--- config.mk ---
export PLATFORM = asap7
export DESIGN_NAME = mul_seq_32
export DESIGN_NICKNAME = d
export VERILOG_FILES = /design/src/rtl/mul_seq_32.sv
export SDC_FILE = /design/constraint.sdc
export NUM_CORES = 1
export LEC_CHECK = 0
export BUFFER_PORTS_ARGS = -buffer_cell BUFx2_ASAP7_75t_R
export CAP_MARGIN = 40
export CELL_PAD_IN_SITES_DETAIL_PLACEMENT = 0
export CELL_PAD_IN_SITES_GLOBAL_PLACEMENT = 2
export CORE_MARGIN = 0.5
export CORE_UTILIZATION = 37
export CORNER = TC
export CTS_CLUSTER_SIZE = 10
export DETAILED_ROUTE_END_ITERATION = 10
export PLACE_DENSITY_LB_ADDON = 0.1
export SYNTH_ARGS = -nofsm -noshare
export SYNTH_HDL_FRONTEND = slang
export SYNTH_SLANG_ARGS = --single-unit
--- constraint.sdc ---
# times in ps, capacitances in fF
create_clock -name CLK -period 1920 [get_ports CLK]
set_input_delay 192 -clock CLK [delete_from_list [all_inputs] [get_ports CLK]]
set_output_delay 192 -clock CLK [all_outputs]
set_load 0.5 [all_outputs]
--- src/rtl/mul_seq_32.sv ---
// Sequential unsigned 32x32->64 shift-add multiplier built around a ripple-carry
// add/sub unit; START/DONE handshake toward the control unit.

module faCell (
  input  logic a,
  input  logic b,
  input  logic ci,
  output logic s,
  output logic co
);
  assign s  = a ^ b ^ ci;
  assign co = (a & b) | (ci & (a ^ b));
endmodule

module RC_ADD_SUB_32 #(
  parameter int WIDTH = 32
) (
  input  logic [WIDTH-1:0] A,
  input  logic [WIDTH-1:0] B,
  input  logic             SnA,
  output logic [WIDTH-1:0] Y,
  output logic             CO
);
  logic [WIDTH:0] carry;

  // SnA=1 turns the chain into A + ~B + 1
  assign carry[0] = SnA;
  generate
    for (genvar i = 0; i < WIDTH; i++) begin : gBit
      faCell uFa (
        .a (A[i]),
        .b (B[i] ^ SnA),
        .ci(carry[i]),
        .s (Y[i]),
        .co(carry[i+1])
      );
    end
  endgenerate
  assign CO = carry[WIDTH];
endmodule

module mul_seq_32 #(
  parameter bit ZERO_SKIP  = 1'b1,
  parameter int ITER_COUNT = 32
) (
  input  logic        CLK,
  input  logic        RST,
  input  logic        START,
  input  logic [31:0] OP1,
  input  logic [31:0] OP2,
  output logic        BUSY,
  output logic        DONE,
  output logic [31:0] HI,
  output logic [31:0] LO
);
  localparam int CW = $clog2(ITER_COUNT);

  typedef enum logic [1:0] {IDLE, ITER, FIN} state_t;

  state_t          state;
  logic [31:0]     mcand, hi, lo;
  logic [31:0]     addB, addY;
  logic            addCo;
  logic [CW-1:0]   iterCnt;
  logic            zeroOp;
  logic            busy, done;

  assign addB   = lo[0] ? mcand : '0;
  assign zeroOp = ZERO_SKIP && ((OP1 == '0) || (OP2 == '0));

  RC_ADD_SUB_32 uAdd (
    .A  (hi),
    .B  (addB),
    .SnA(1'b0),
    .Y  (addY),
    .CO (addCo)
  );

  always_ff @(posedge CLK or posedge RST) begin
    if (RST) begin
      state   <= IDLE;
      mcand   <= '0;
      hi      <= '0;
      lo      <= '0;
      iterCnt <= '0;
      busy    <= 1'b0;
      done    <= 1'b0;
    end else begin
      case (state)
        ITER: begin
          // {CO,Y,LO[31:1]}: right shift with the adder carry entering bit 63
          hi      <= {addCo, addY[31:1]};
          lo      <= {addY[0], lo[31:1]};
          iterCnt <= iterCnt + 1'b1;
          if (iterCnt == CW'(ITER_COUNT - 1)) begin
            state <= FIN;
            busy  <= 1'b0;
            done  <= 1'b1;
          end
        end
        default: begin
          done <= 1'b0;
          busy <= 1'b0;
          if (START) begin
            mcand   <= OP1;
            iterCnt <= '0;
            hi      <= '0;
            if (zeroOp) begin
              lo    <= '0;
              state <= FIN;
              done  <= 1'b1;
            end else begin
              lo    <= OP2;
              state <= ITER;
              busy  <= 1'b1;
            end
          end else begin
            state <= IDLE;
          end
        end
      endcase
    end
  end

  assign BUSY = busy;
  assign DONE = done;
  assign HI   = hi;
  assign LO   = lo;
endmodule

* Yosys cells after proc, flatten, opt, wreduce, memory -nomap -nowiden
Index checks and enable logic that the tools add are counted.
W data, S select, Z words.
** Cells by class
- Reductions and logical operators :: 5
- Bitwise gates (word level) :: 158
- Eq/ne operators :: 3
- $add $sub $neg :: 1
- Mux-type cells :: 20
** Operator list (number)
- $mux W32 :: 6
- $logic_not A32 Y1 :: 2
- $and A1 B1 Y1 :: 63
- $xor A1 B1 Y1 :: 63
- $or A1 B1 Y1 :: 31
- $mux W5 :: 2
- $mux W1 :: 8
- $mux W2 :: 4
- $add A5 B1 Y5 const B :: 1
- $eq A5 B5 Y1 const B :: 1
- $eq A2 B1 Y1 const B :: 1
- $ne A2 B2 Y1 const B :: 1
- $reduce_and A2 Y1 :: 1
- $reduce_bool A2 Y1 :: 1
- $logic_or A1 B1 Y1 :: 1
- $not A1 Y1 :: 1
** Storage, ports and cells
- Bits of input ports :: 67
- Bits in registers :: 105
- Output and inout port bits :: 66
- Logic and storage cells :: 194

* Depth between registers and ports, before layout
Gate-level depths: netlist of run 1.
- Depth in word-level cells :: 65
- Mapped depth :: 63
- Mapped depth without buffers :: 62

* Hierarchy
From an unflattened synthesis of run 1, not the netlist that was laid out.
** Unflattened totals
- Cells, all modules :: 641
- Area, all modules :: 92.773 um2
** By module, submodules not included
- mul_seq_32 :: times used 1, cells an instance 509, area an instance 74.956 um2, seq. area each 39.045 um2
- faCell :: times used 32, cells an instance 3, area an instance 0.350 um2, seq. area each 0.000 um2
- RC_ADD_SUB_32 :: times used 1, cells an instance 36, area an instance 6.619 um2, seq. area each 0.000 um2

* Worst setup path before layout of run 1
OpenSTA, ideal clock, no wires.
- Path kind :: reg-to-reg
- Start :: reg lo[0], in the netlist LO[0]
- End :: reg hi[30], in the netlist HI[30]
- Arrival time :: 1564.4 ps
- Slack :: 327.1 ps
- Cell stages (with the launch flop) :: 64
- Period minus slack after synthesis :: 1592.9 ps
- Setup time :: 28.5 ps
- Required time :: 1891.5 ps
- Buffers on the path :: 1
- Cells stage by stage :: DFFASRHQNx1 -> BUFx2 -> OR2x2 -> FAx1 -> INVx1 -> FAx1 -> INVx1 -> FAx1 -> INVx1 -> FAx1 -> INVx1 -> FAx1 -> INVx1 -> FAx1 -> INVx1 -> FAx1 -> INVx1 -> FAx1 -> [... 28 more ...] -> INVx1 -> FAx1 -> INVx1 -> FAx1 -> INVx1 -> FAx1 -> INVx1 -> FAx1 -> INVx1 -> FAx1 -> INVx1 -> FAx1 -> INVx1 -> FAx1 -> INVx1 -> FAx1 -> FAx1 -> OAI21x1
** Between the ends
- Cells in the longest elaborated chain, start to end :: 64
- Elaborated cells between the ends (all ways) :: 125
- Those cells by class :: mux (2); bitwise (123)
** RTL lines
- start, declared :: line 61 : logic [31:0] mcand, hi, lo;
- start signal, assigned :: line 93 : lo <= {addY[0], lo[31:1]};
- $mux W32 * :: line 68 : assign addB = lo[0] ? mcand : '0;
- $and A1 B1 Y1 or $xor A1 B1 Y1 (tied branches) :: line 12 : assign co = (a & b) | (ci & (a ^ b));
- $and A1 B1 Y1 :: line 12
- $or A1 B1 Y1 :: line 12
- $and A1 B1 Y1 :: line 12
- $or A1 B1 Y1 :: line 12
- $and A1 B1 Y1 :: line 12
- $or A1 B1 Y1 :: line 12
- [... 48 more ...]
- $and A1 B1 Y1 :: line 12
- $or A1 B1 Y1 :: line 12
- $and A1 B1 Y1 :: line 12
- $or A1 B1 Y1 :: line 12
- $and A1 B1 Y1 :: line 12
- $or A1 B1 Y1 :: line 12
- $xor A1 B1 Y1 * :: line 11 : assign s = a ^ b ^ ci;
- $mux W32 * :: line 89 : case (state)
- end signal, assigned :: line 92 : hi <= {addCo, addY[31:1]};
- end, declared :: line 61
Mark *: on every way between the ends. The rest lies on a longest branch, timed or not.
A chain may end at the register's enable or synchronous reset.

* Worst setup path after layout of run 1
Same ends and word-level chain as after synthesis.

==> results of run 1 <==
## metal layers
metal / vias up / wire, um
M1: 1971 / -
M2: 3186 / 650
M3: 269 / 809
M4: 72 / 112
M5: 0 / 54
M6: 0 / 0
M7: - / 0
## cell type report
cell class	instances	area, um^2
inverters	98	4.316
repair buffers	141	11.58
multi-input cells	276	32.85
flip-flops and latches	103	39.05
clock inverters	5	0.4082
fillers	1164	118.0
tie cells	103	4.505
well taps	108	3.149
clock buffers	10	1.094
## sequential cells by signal, indices dropped and copies added (netlist names)
register / count
LO: 32
mcand: 32
iterCnt: 5
DONE: 1
state: 1
HI: 32
## logic make-up after synthesis
family                     count (synthesis)  share of synthesized area, %
DFF                                      103                         48.16
other                                      1                       0.05395
AOI/OAI and AO/OA                        142                         21.08
adders and majority gates                 31                         7.804
buffers and inverters                    161                         11.27
and+or+nand+nor                          103                         11.63
## critical path: cells and delay by family (launching register included)
family	cells	cell delay, ps
fa+ha+maj	31	852
simple gates	1	51
flops	1	107
compound gates	1	20
buf+inv	29	604
## how the worst max path moves through the flow
stage / cells after the start / endpoint / from / slack (ps)
floorplan: 63 / HI[30]$_DFFE_PP0P_ / LO[0]$_DFFE_PP0P_ / 327
global placement: 62 / HI[30]$_DFFE_PP0P_ / LO[0]$_DFFE_PP0P_ / 259
detailed placement: 62 / HI[30]$_DFFE_PP0P_ / LO[0]$_DFFE_PP0P_ / 246
CTS: 62 / HI[30]$_DFFE_PP0P_ / LO[0]$_DFFE_PP0P_ / 242
global route: 62 / HI[30]$_DFFE_PP0P_ / LO[0]$_DFFE_PP0P_ / 164
finish: 62 / HI[30]$_DFFE_PP0P_ / LO[0]$_DFFE_PP0P_ / 261
## power breakdown
| part | switching, mW | internal [mW] | leakage [nW] |
|---|---|---|---|
| registers | 0.0284 | 0.110 | 18.2 |
| clock network | 0.0215 | 0.0115 | 1.77 |
| logic | 0.0966 | 0.113 | 39.1 |
| total | 0.147 | 0.235 | 59.1 |
## placed cells by master, fill, tap and decap left out
| master | Yosys | layout |
|---|---|---|
| AND2x2 | 1 | 1 |
| AND3x1 | 4 | 4 |
| AND4x1 | 1 | 1 |
| AND4x2 | 1 | 1 |
| AO21x1 | 8 | 8 |
| AO222x2 | 28 | 28 |
| AO32x1 | 2 | 2 |
| AOI211x1 | 1 | 1 |
| BUFx16f | 0 | 2 |
| BUFx2 | 61 | 132 |
| BUFx24 | 0 | 2 |
| BUFx3 | 0 | 5 |
| BUFx4 | 0 | 9 |
| BUFx8 | 0 | 1 |
| DFFASRHQNx1 | 103 | 103 |
| FAx1 | 31 | 31 |
| INVx1 | 98 | 97 |
| INVx3 | 0 | 4 |
| INVx4 | 0 | 1 |
| INVx5 | 0 | 1 |
| NAND2x1 | 35 | 35 |
| NOR2x1 | 3 | 3 |
| OA21x2 | 64 | 64 |
| OAI21x1 | 39 | 39 |
| OR2x2 | 32 | 32 |
| OR3x1 | 8 | 8 |
| OR4x1 | 10 | 10 |
| OR5x1 | 8 | 8 |
| TIEHIx1 | 1 | 103 |
## per-stage QoR
| step | worst slack [ps] | instances |
|---|---|---|
| floorplan | 327.1 | 643 |
| global placement | 258.8 | 825 |
| detailed placement | 246.4 | 829 |
| CTS | 241.9 | 844 |
| global route | 163.8 | 844 |
| finish | 260.8 | 844 |
==> run metrics, run 1 <==
VDD IR max=0.9110 mV; vias in the first global route=5315; share of the synthesized area in the top cell type=48.16%; post-synth cell types=23; CORE AREA=214.9 um^2; CP startpoint kind=register; # port buffers=132; Congestion Overflow GR=0; Total Routing Usage GR=8.175%; largest net degree at the start of global routing=44; hpwl dp=1206 um; Mapped Cells=541; post-CTS setup buffers=0; CTS clk-pin slew, worst paths=30 ps; H-tree levels=3; worst-path fanout max=14; Clock Latency Late Sink=67 ps; clock root buffer=BUFx4; Synth top cells by count=103 x DFFASRHQNx1, 98 x INVx1, 64 x OA21x2; Hold WS=68.42 ps; pwr/cell area=3936 nW/um^2; Syn Std Cell Area=81.08 um^2; Worst R2R End=HI[30]$_DFFE_PP0P_; Setup CP Type=register to register; area post-placement=95.44 um^2; number of clock sinks=103; Critical R2R Launch=LO[0]$_DFFE_PP0P_; wire per inst=1.928 um; Chip Width=15.80 um; first-pass GRT wire length=2612 um; CTS max path bufs=2; Yosys warning total=1; Initial Util=37.72%; cts repair resizes=0; Slew Limit Headroom=19.20%; CP max-delay cell=DFFASRHQNx1; slowest cell delay on critical path=107 ps; MaxCap Viol Count=0; Ports=133; Worst Setup End Kind=register; CTS tree=built; sequential share of the synthesized area=48.16%; cts bufs inserted=9; Iter 0 DRT Violations=134; Synth Register Bits=103; Placer Congestion=0.5584; Area growth syn-to-layout=19.57%; WP data required=1967 ps; Tightest Pin Transition=258.6 ps; final number of setup-violating endpoints=0; critical path's most frequent cell=FAx1; Hold/Removal Path Class=register to register; ANT nets after route=0; M4 Track Usage GR=2.404%; setup TNS=0 ps; Leak=59.07 nW; 1st-pass router iterations=3; status=finished clean; final wirelength=1627 um; # diodes=0; hold endpoint=mcand[16]$_DFFE_PP0P_; synth top area cells=DFFASRHQNx1 48%, OA21x2 8.1%, FAx1 7.8%; fmax=602.7 MHz; fin. max-slew vios=0; crit share post-route=86.42%; fin area=96.94 um^2; clk_skew=4.963 ps; cell with the most instances after synthesis=DFFASRHQNx1; hold wc startpoint=mcand[16]$_DFFE_PP0P_; die height=15.80 um; flop-to-flop setup slack=261 ps; leading area contributor after synthesis=DFFASRHQNx1; via/cell ratio=6.514; Rows=54; Syn Area/Cell=0.1499 um^2; Die ar.=249.7 um^2; hold-critical path depth=2; Final Hold Violating Endpoints=0; Final min period=1659 ps; Arr. time, crit path=1706 ps; M3 usage=16.28%; Async S/R FF share, synth=100.0%; DR vias=5498; Post-Route Utilization=45.10%; Primary FF master, synth=DFFASRHQNx1; path depth of the worst reg2reg path=62; Final #Nets=830; GRT busiest layer=M2; total power=0.3816 mW; ratio of cells with drive above 1 in the final layout=38.45%; Post-CTS Hold Buffers=0; number of remaining DRC errors=0; RSZ-0062 raised after global routing=no; M2 global-route usage=19.26%
(Power assumes the default switching activity.)
==> inputs of run 2 (changes only) <==
--- a/config.mk
+++ b/config.mk
@@ -14,7 +14,7 @@
 export CORNER = TC
 export CTS_CLUSTER_SIZE = 10
 export DETAILED_ROUTE_END_ITERATION = 10
-export PLACE_DENSITY_LB_ADDON = 0.1
+export PLACE_DENSITY = 0.94
 export SYNTH_ARGS = -nofsm -noshare
 export SYNTH_HDL_FRONTEND = slang
 export SYNTH_SLANG_ARGS = --single-unit
==> run metrics, run 2 (same netlist as run 1, synthesis figures left out) <==
DR vias=5528 (+0.55%); CTS clk-pin slew, worst paths=29 ps (about the same); Congestion Overflow GR=0 (unchanged); Post-Route Utilization=44.82% (-0.28 points); Clock Power Share=9.3% (+0.6 points); worst-path fanout max=16 (+2); number of remaining DRC errors=0 (unchanged); # diodes=0 (unchanged); Final #Nets=827 (-0.36%); final wirelength=1572 um (-3.4%); Combinational Power Share=54.3% (-0.7 points); fmax=598.8 MHz (-0.65%); RSZ-0062 raised after global routing=no; Area growth syn-to-layout=18.81%; CORE AREA=214.9 um^2 (unchanged); placed cells=826 (-0.36%); Leak=58.09 nW (-1.7%); final number of setup-violating endpoints=0 (unchanged); crit share post-route=86.98% (+0.57 points); CP max-delay cell=DFFASRHQNx1; commonest non-fill, non-tap cells in the layout=132 x BUFx2, 103 x DFFASRHQNx1, 103 x TIEHIx1; Final Hold Violating Endpoints=0 (unchanged); WP data required=1967 ps (about the same); Iter 0 DRT Violations=124 (-7.5%); hpwl dp=1192 um (-1.1%); Slew Limit Headroom=24.45% (+5.2 points); Rows=54 (unchanged); dpl ws=244.5 ps (-1.857 ps); wire per inst=1.867 um (-3.2%); Final min period=1670 ps (+10.89 ps); slowest cell delay on critical path=106 ps (about the same); Sequential Power Share=36.4% (about the same); ratio of cells with drive above 1 in the final layout=38.28% (-0.17 points); Finished Layout Cells=842 (-0.24%); Tightest Pin Transition=241.8 ps (-16.79 ps); CP startpoint kind=register; Die ar.=249.7 um^2 (unchanged); die height=15.80 um (unchanged); vias in the first global route=5297 (-0.34%); Net Sw Power=0.1464 mW (-0.11%); clock root buffer=BUFx4; post-CTS setup buffers=0 (unchanged); Initial Util=37.72% (unchanged); number of clock sinks=103 (unchanged); CTS max path bufs=2 (unchanged); fin. max-slew vios=0 (unchanged); Arr. time, crit path=1717 ps (+11 ps); Setup CP Type=register to register; path depth of the worst reg2reg path=62 (unchanged); commonest non-fill, non-tap cell in the layout=BUFx2; status=finished clean; Int Power=0.2355 mW (+0.22%); Chip Width=15.80 um (unchanged); Ports=133 (unchanged); Worst Setup End Kind=register; fin area=96.33 um^2 (-0.63%); area post-placement=94.54 um^2 (-0.95%); cts bufs inserted=9 (unchanged); ANT nets after route=0 (unchanged); setup TNS=0 ps (unchanged); critical path's most frequent cell=FAx1; Placer Congestion=0.5562 (-0.39%); Worst Setup Slack, final=249.9 ps (-10.89 ps); total power=0.3819 mW (about the same); H-tree levels=3 (unchanged); hold-critical path depth=2 (unchanged); Total Routing Usage GR=7.864% (-0.31 points); first-pass GRT wire length=2527 um (-3.3%); cts repair resizes=0 (unchanged); VDD IR max=1.004 mV (+10%); Post-CTS Hold Buffers=0 (unchanged); flop-to-flop setup slack=250 ps (-11 ps); CTS tree=built; clk_skew=4.635 ps (-0.3282 ps); via/cell ratio=6.565 (+0.78%); Switching Share=38.33% (-0.077 points); Hold WS=68.29 ps (-0.1246 ps); Clock Latency Late Sink=66 ps (about the same); Hold/Removal Path Class=register to register; 1st-pass router iterations=4 (+1); pwr/cell area=3965 nW/um^2 (+0.73%); MaxCap Viol Count=0 (unchanged); largest net degree at the start of global routing=67 (+52%); # port buffers=132 (unchanged)
[run 2: worst paths after layout]
check / startpoint / to
worst max-delay path: LO[0]$_DFFE_PP0P_ / HI[30]$_DFFE_PP0P_
worst min-delay path: mcand[27]$_DFFE_PP0P_ / mcand[27]$_DFFE_PP0P_
worst max register to register: LO[0]$_DFFE_PP0P_ / HI[30]$_DFFE_PP0P_
worst min register to register: mcand[27]$_DFFE_PP0P_ / mcand[27]$_DFFE_PP0P_
max in group asynchronous: RST / mcand[13]$_DFFE_PP0P_
min in group asynchronous: RST / HI[24]$_DFFE_PP0P_
[run 2: layout make-up]
cell class,count,area (um^2)
sequential,103,39.05
fill,1093,118.6
clock inverter,4,0.3208
clock buffer,12,1.473
tap,108,3.149
timing repair buffer,138,10.67
tie,103,4.505
inverter,98,4.316
multi-input combinational,276,32.85
[run 2: critical path, delay by kind of cell, from the launching register on]
kind | cells | cell delay (ps)
AO/OA/AOI/OAI | 1 | 20
adder cells (fa/ha/maj) | 31 | 860
buffers and inverters | 29 | 609
flip-flops | 1 | 106
AND/OR/NAND/NOR | 1 | 51
[run 2: power groups by stage]
stage	clock (mW)	combinational [mW]	sequential (mW)
floorplan	0	0.182	0.137
global placement	0	0.203	0.141
detailed placement	0	0.207	0.141
CTS	0.0365	0.208	0.139
global route	0.0383	0.218	0.141
finish	0.0356	0.207	0.139
[run 2: per-layer routing]
metal / up-vias / wire length (um) / track usage (%)
M2: 3132 / 572 / 18.13
M6: 0 / 0 / 0
M5: 0 / 47 / 1.947
M4: 58 / 180 / 3.423
M7: - / 0 / 0
M3: 372 / 771 / 15.26
M1: 1966 / - / -
==> inputs of run 3 (changes only) <==
--- a/config.mk
+++ b/config.mk
@@ -5,6 +5,7 @@
 export SDC_FILE = /design/constraint.sdc
 export NUM_CORES = 1
 export LEC_CHECK = 0
+export ABC_AREA = 1
 export BUFFER_PORTS_ARGS = -buffer_cell BUFx2_ASAP7_75t_R
 export CAP_MARGIN = 40
 export CELL_PAD_IN_SITES_DETAIL_PLACEMENT = 0
@@ -14,7 +15,7 @@
 export CORNER = TC
 export CTS_CLUSTER_SIZE = 10
 export DETAILED_ROUTE_END_ITERATION = 10
-export PLACE_DENSITY = 0.94
+export PLACE_DENSITY = 0.95
 export SYNTH_ARGS = -nofsm -noshare
 export SYNTH_HDL_FRONTEND = slang
 export SYNTH_SLANG_ARGS = --single-unit
==> run metrics, run 3 <==
wire per inst=1.750 um (-6.3%); cell with the most instances after synthesis=INVx1; Yosys warning total=1 (unchanged); synth top area cells=DFFASRHQNx1 46%, NOR2x1 8.0%, FAx1 7.5%; Combinational Power Share=50.4% (-3.9 points); H-tree levels=3 (unchanged); Area growth syn-to-layout=19.65%; largest net degree at the start of global routing=44 (-34%); Finished Layout Cells=923 (+9.6%); ANT nets after route=0 (unchanged); DR vias=5613 (+1.5%); Crit. Startpoint=LO[0]$_DFFE_PP0P_; Primary FF master, synth=DFFASRHQNx1; Arr. time, crit path=1711 ps (-6 ps); status=finished clean; Worst Setup End Kind=register; Switching Share=40.30% (+2.0 points); area post-placement=99.35 um^2 (+5.1%); cts bufs inserted=9 (unchanged); Ports=133 (unchanged); Iter 0 DRT Violations=123 (-0.81%); Chip Width=16.15 um (+2.2%); fmax=602.0 MHz (+0.54%); Slew Limit Headroom=24.97% (+0.51 points); Mapped Cells=615 (+14%); Tightest Pin Transition=240.1 ps (-1.647 ps); Async S/R FF share, synth=100.0% (unchanged); Critical R2R Launch=LO[0]$_DFFE_PP0P_; Post-CTS Hold Buffers=0 (unchanged); final number of setup-violating endpoints=0 (unchanged); sequential share of the synthesized area=45.99% (-2.2 points); first-pass GRT wire length=2695 um (+6.6%); # port buffers=132 (unchanged); clk_skew=6.566 ps (+1.931 ps); CTS tree=built; Syn Std Cell Area=84.90 um^2 (+4.7%); Synth top cells by count=133 x INVx1, 103 x DFFASRHQNx1, 78 x NOR2x1; share of the synthesized area in the top cell type=45.99% (-2.2 points); # diodes=0 (unchanged); 1st-pass router iterations=4 (unchanged); VDD IR max=0.7838 mV (-22%); slowest cell delay on critical path=103 ps (-3 ps); RSZ-0062 raised after global routing=no; Hold/Removal Path Class=register to register; Total Routing Usage GR=7.981% (+0.12 points); Clock Latency Late Sink=69 ps (+3 ps); CP bufs+invs=30 (+3.4%); die height=16.15 um (+2.2%); Synth Register Bits=103 (unchanged); Final min period=1661 ps (-9.024 ps); CP startpoint kind=register; via/cell ratio=6.081 (-7.4%); Placer Congestion=0.5606 (+0.79%); WP data required=1970 ps (+3 ps); Final Hold Violating Endpoints=0 (unchanged); ratio of cells with drive above 1 in the final layout=24.85% (-13 points); fin. max-slew vios=0 (unchanged); crit share post-route=86.51% (-0.47 points); placed cells=906 (+9.7%); leading area contributor after synthesis=DFFASRHQNx1; CP delay by family, top=adder cells; final wirelength=1615 um (+2.7%); Net Sw Power=0.1232 mW (-16%); setup TNS=0 ps (unchanged); CTS clk-pin slew, worst paths=31 ps (+2 ps); number of remaining DRC errors=0 (unchanged); post-synth cell types=23 (unchanged); Leak=63.54 nW (+9.4%); CORE AREA=223.7 um^2 (+4.1%); Die ar.=260.7 um^2 (+4.4%); critical path's most frequent cell=FAx1; pwr/cell area=3010 nW/um^2 (-24%); Clock Power Share=12.1% (+2.8 points); post-CTS setup buffers=0 (unchanged); Post-Route Utilization=45.40% (+0.58 points); Syn Area/Cell=0.1380 um^2 (-7.9%); CP max-delay cell=DFFASRHQNx1; MaxCap Viol Count=0 (unchanged); Final #Nets=906 (+9.6%); hold wc startpoint=HI[31]$_DFFE_PP0P_; Rows=55 (+1.9%); commonest non-fill, non-tap cell in the layout=BUFx2; Sequential Power Share=37.5% (+1.1 points); worst-path fanout max=22 (+6); total power=0.3058 mW (-20%); number of clock sinks=103 (unchanged); Congestion Overflow GR=0 (unchanged); commonest non-fill, non-tap cells in the layout=133 x BUFx2, 132 x INVx1, 103 x DFFASRHQNx1, 103 x TIEHIx1, 78 x NOR2x1; Int Power=0.1825 mW (-22%); CTS max path bufs=2 (unchanged); vias in the first global route=5589 (+5.5%); fin area=101.6 um^2 (+5.4%); clock root buffer=BUFx4; Setup CP Type=register to register; hpwl dp=1241 um (+4.1%); Initial Util=37.95% (+0.23 points); cts repair resizes=0 (unchanged)
## run 3: cell count changes after synthesis, sizes merged, moves of 10 or more
cell	before	now
AOI22	0	28
AO32	2	35
OAI21	39	28
NOR2	3	81
INV	98	134
AO21	8	38
OR4	10	0
AO222	28	0
OA21	64	3
## run 3: logic make-up after synthesis
family	after synthesis	share of synthesized area (%)
AOI/OAI and AO/OA	137	18.53
adders and majority gates	31	7.453
buffers and inverters	196	12.62
DFF	103	45.99
other	1	0.05152
and+or+nand+nor	147	15.35
## run 3: final cells by class
class | instances | area, um^2
repair buffers | 142 | 11.78
clock buffers | 12 | 1.371
flip-flops and latches | 103 | 39.05
well taps | 110 | 3.208
inverters | 134 | 5.919
clock inverters | 4 | 0.6561
tie cells | 103 | 4.505
fillers | 1249 | 122.2
multi-input cells | 315 | 35.09
## run 3: final timing paths
kind                       slack [ps]                  to  depth (start not counted)
min in group asynchronous         140   LO[2]$_DFFE_PP0P_                          2
max in group asynchronous        1620  LO[10]$_DFFE_PP0P_                          4
hold / removal                     56  HI[31]$_DFFE_PP0P_                          1
setup / recovery                  259  HI[30]$_DFFE_PP0P_                         63
setup reg to reg                  259  HI[30]$_DFFE_PP0P_                         63
hold reg to reg                    56  HI[31]$_DFFE_PP0P_                          1
## run 3: power groups by stage
stage | clock, mW | sequential [mW] | combinational [mW]
after global placement | 0 | 0.118 | 0.149
after global routing | 0.0396 | 0.117 | 0.163
after detailed placement | 0 | 0.118 | 0.154
after floorplan | 0 | 0.113 | 0.130
final | 0.0369 | 0.115 | 0.154
after CTS | 0.0377 | 0.116 | 0.154
## run 3: stage by stage
stage / hold slack (ps) / setup WS (ps)
after floorplan: 54.30 / 351.6
after global placement: 56.30 / 259.6
after detailed placement: 57.54 / 249.5
after CTS: 56.22 / 241.8
after global routing: 56.66 / 142.1
final: 55.83 / 258.9
## run 3: metal layers
layer  vias up  GRT usage [%]  part of all wire, %  routed length, um
M1        2115              -                    -                  -
M2        3107          18.62                   39                626
M3         282          15.45                   49                787
M4         109          2.028                  6.7                109
M5           0          3.328                  5.7                 92
M6           0              0                    0                  0
M7           -              0                    0                  0
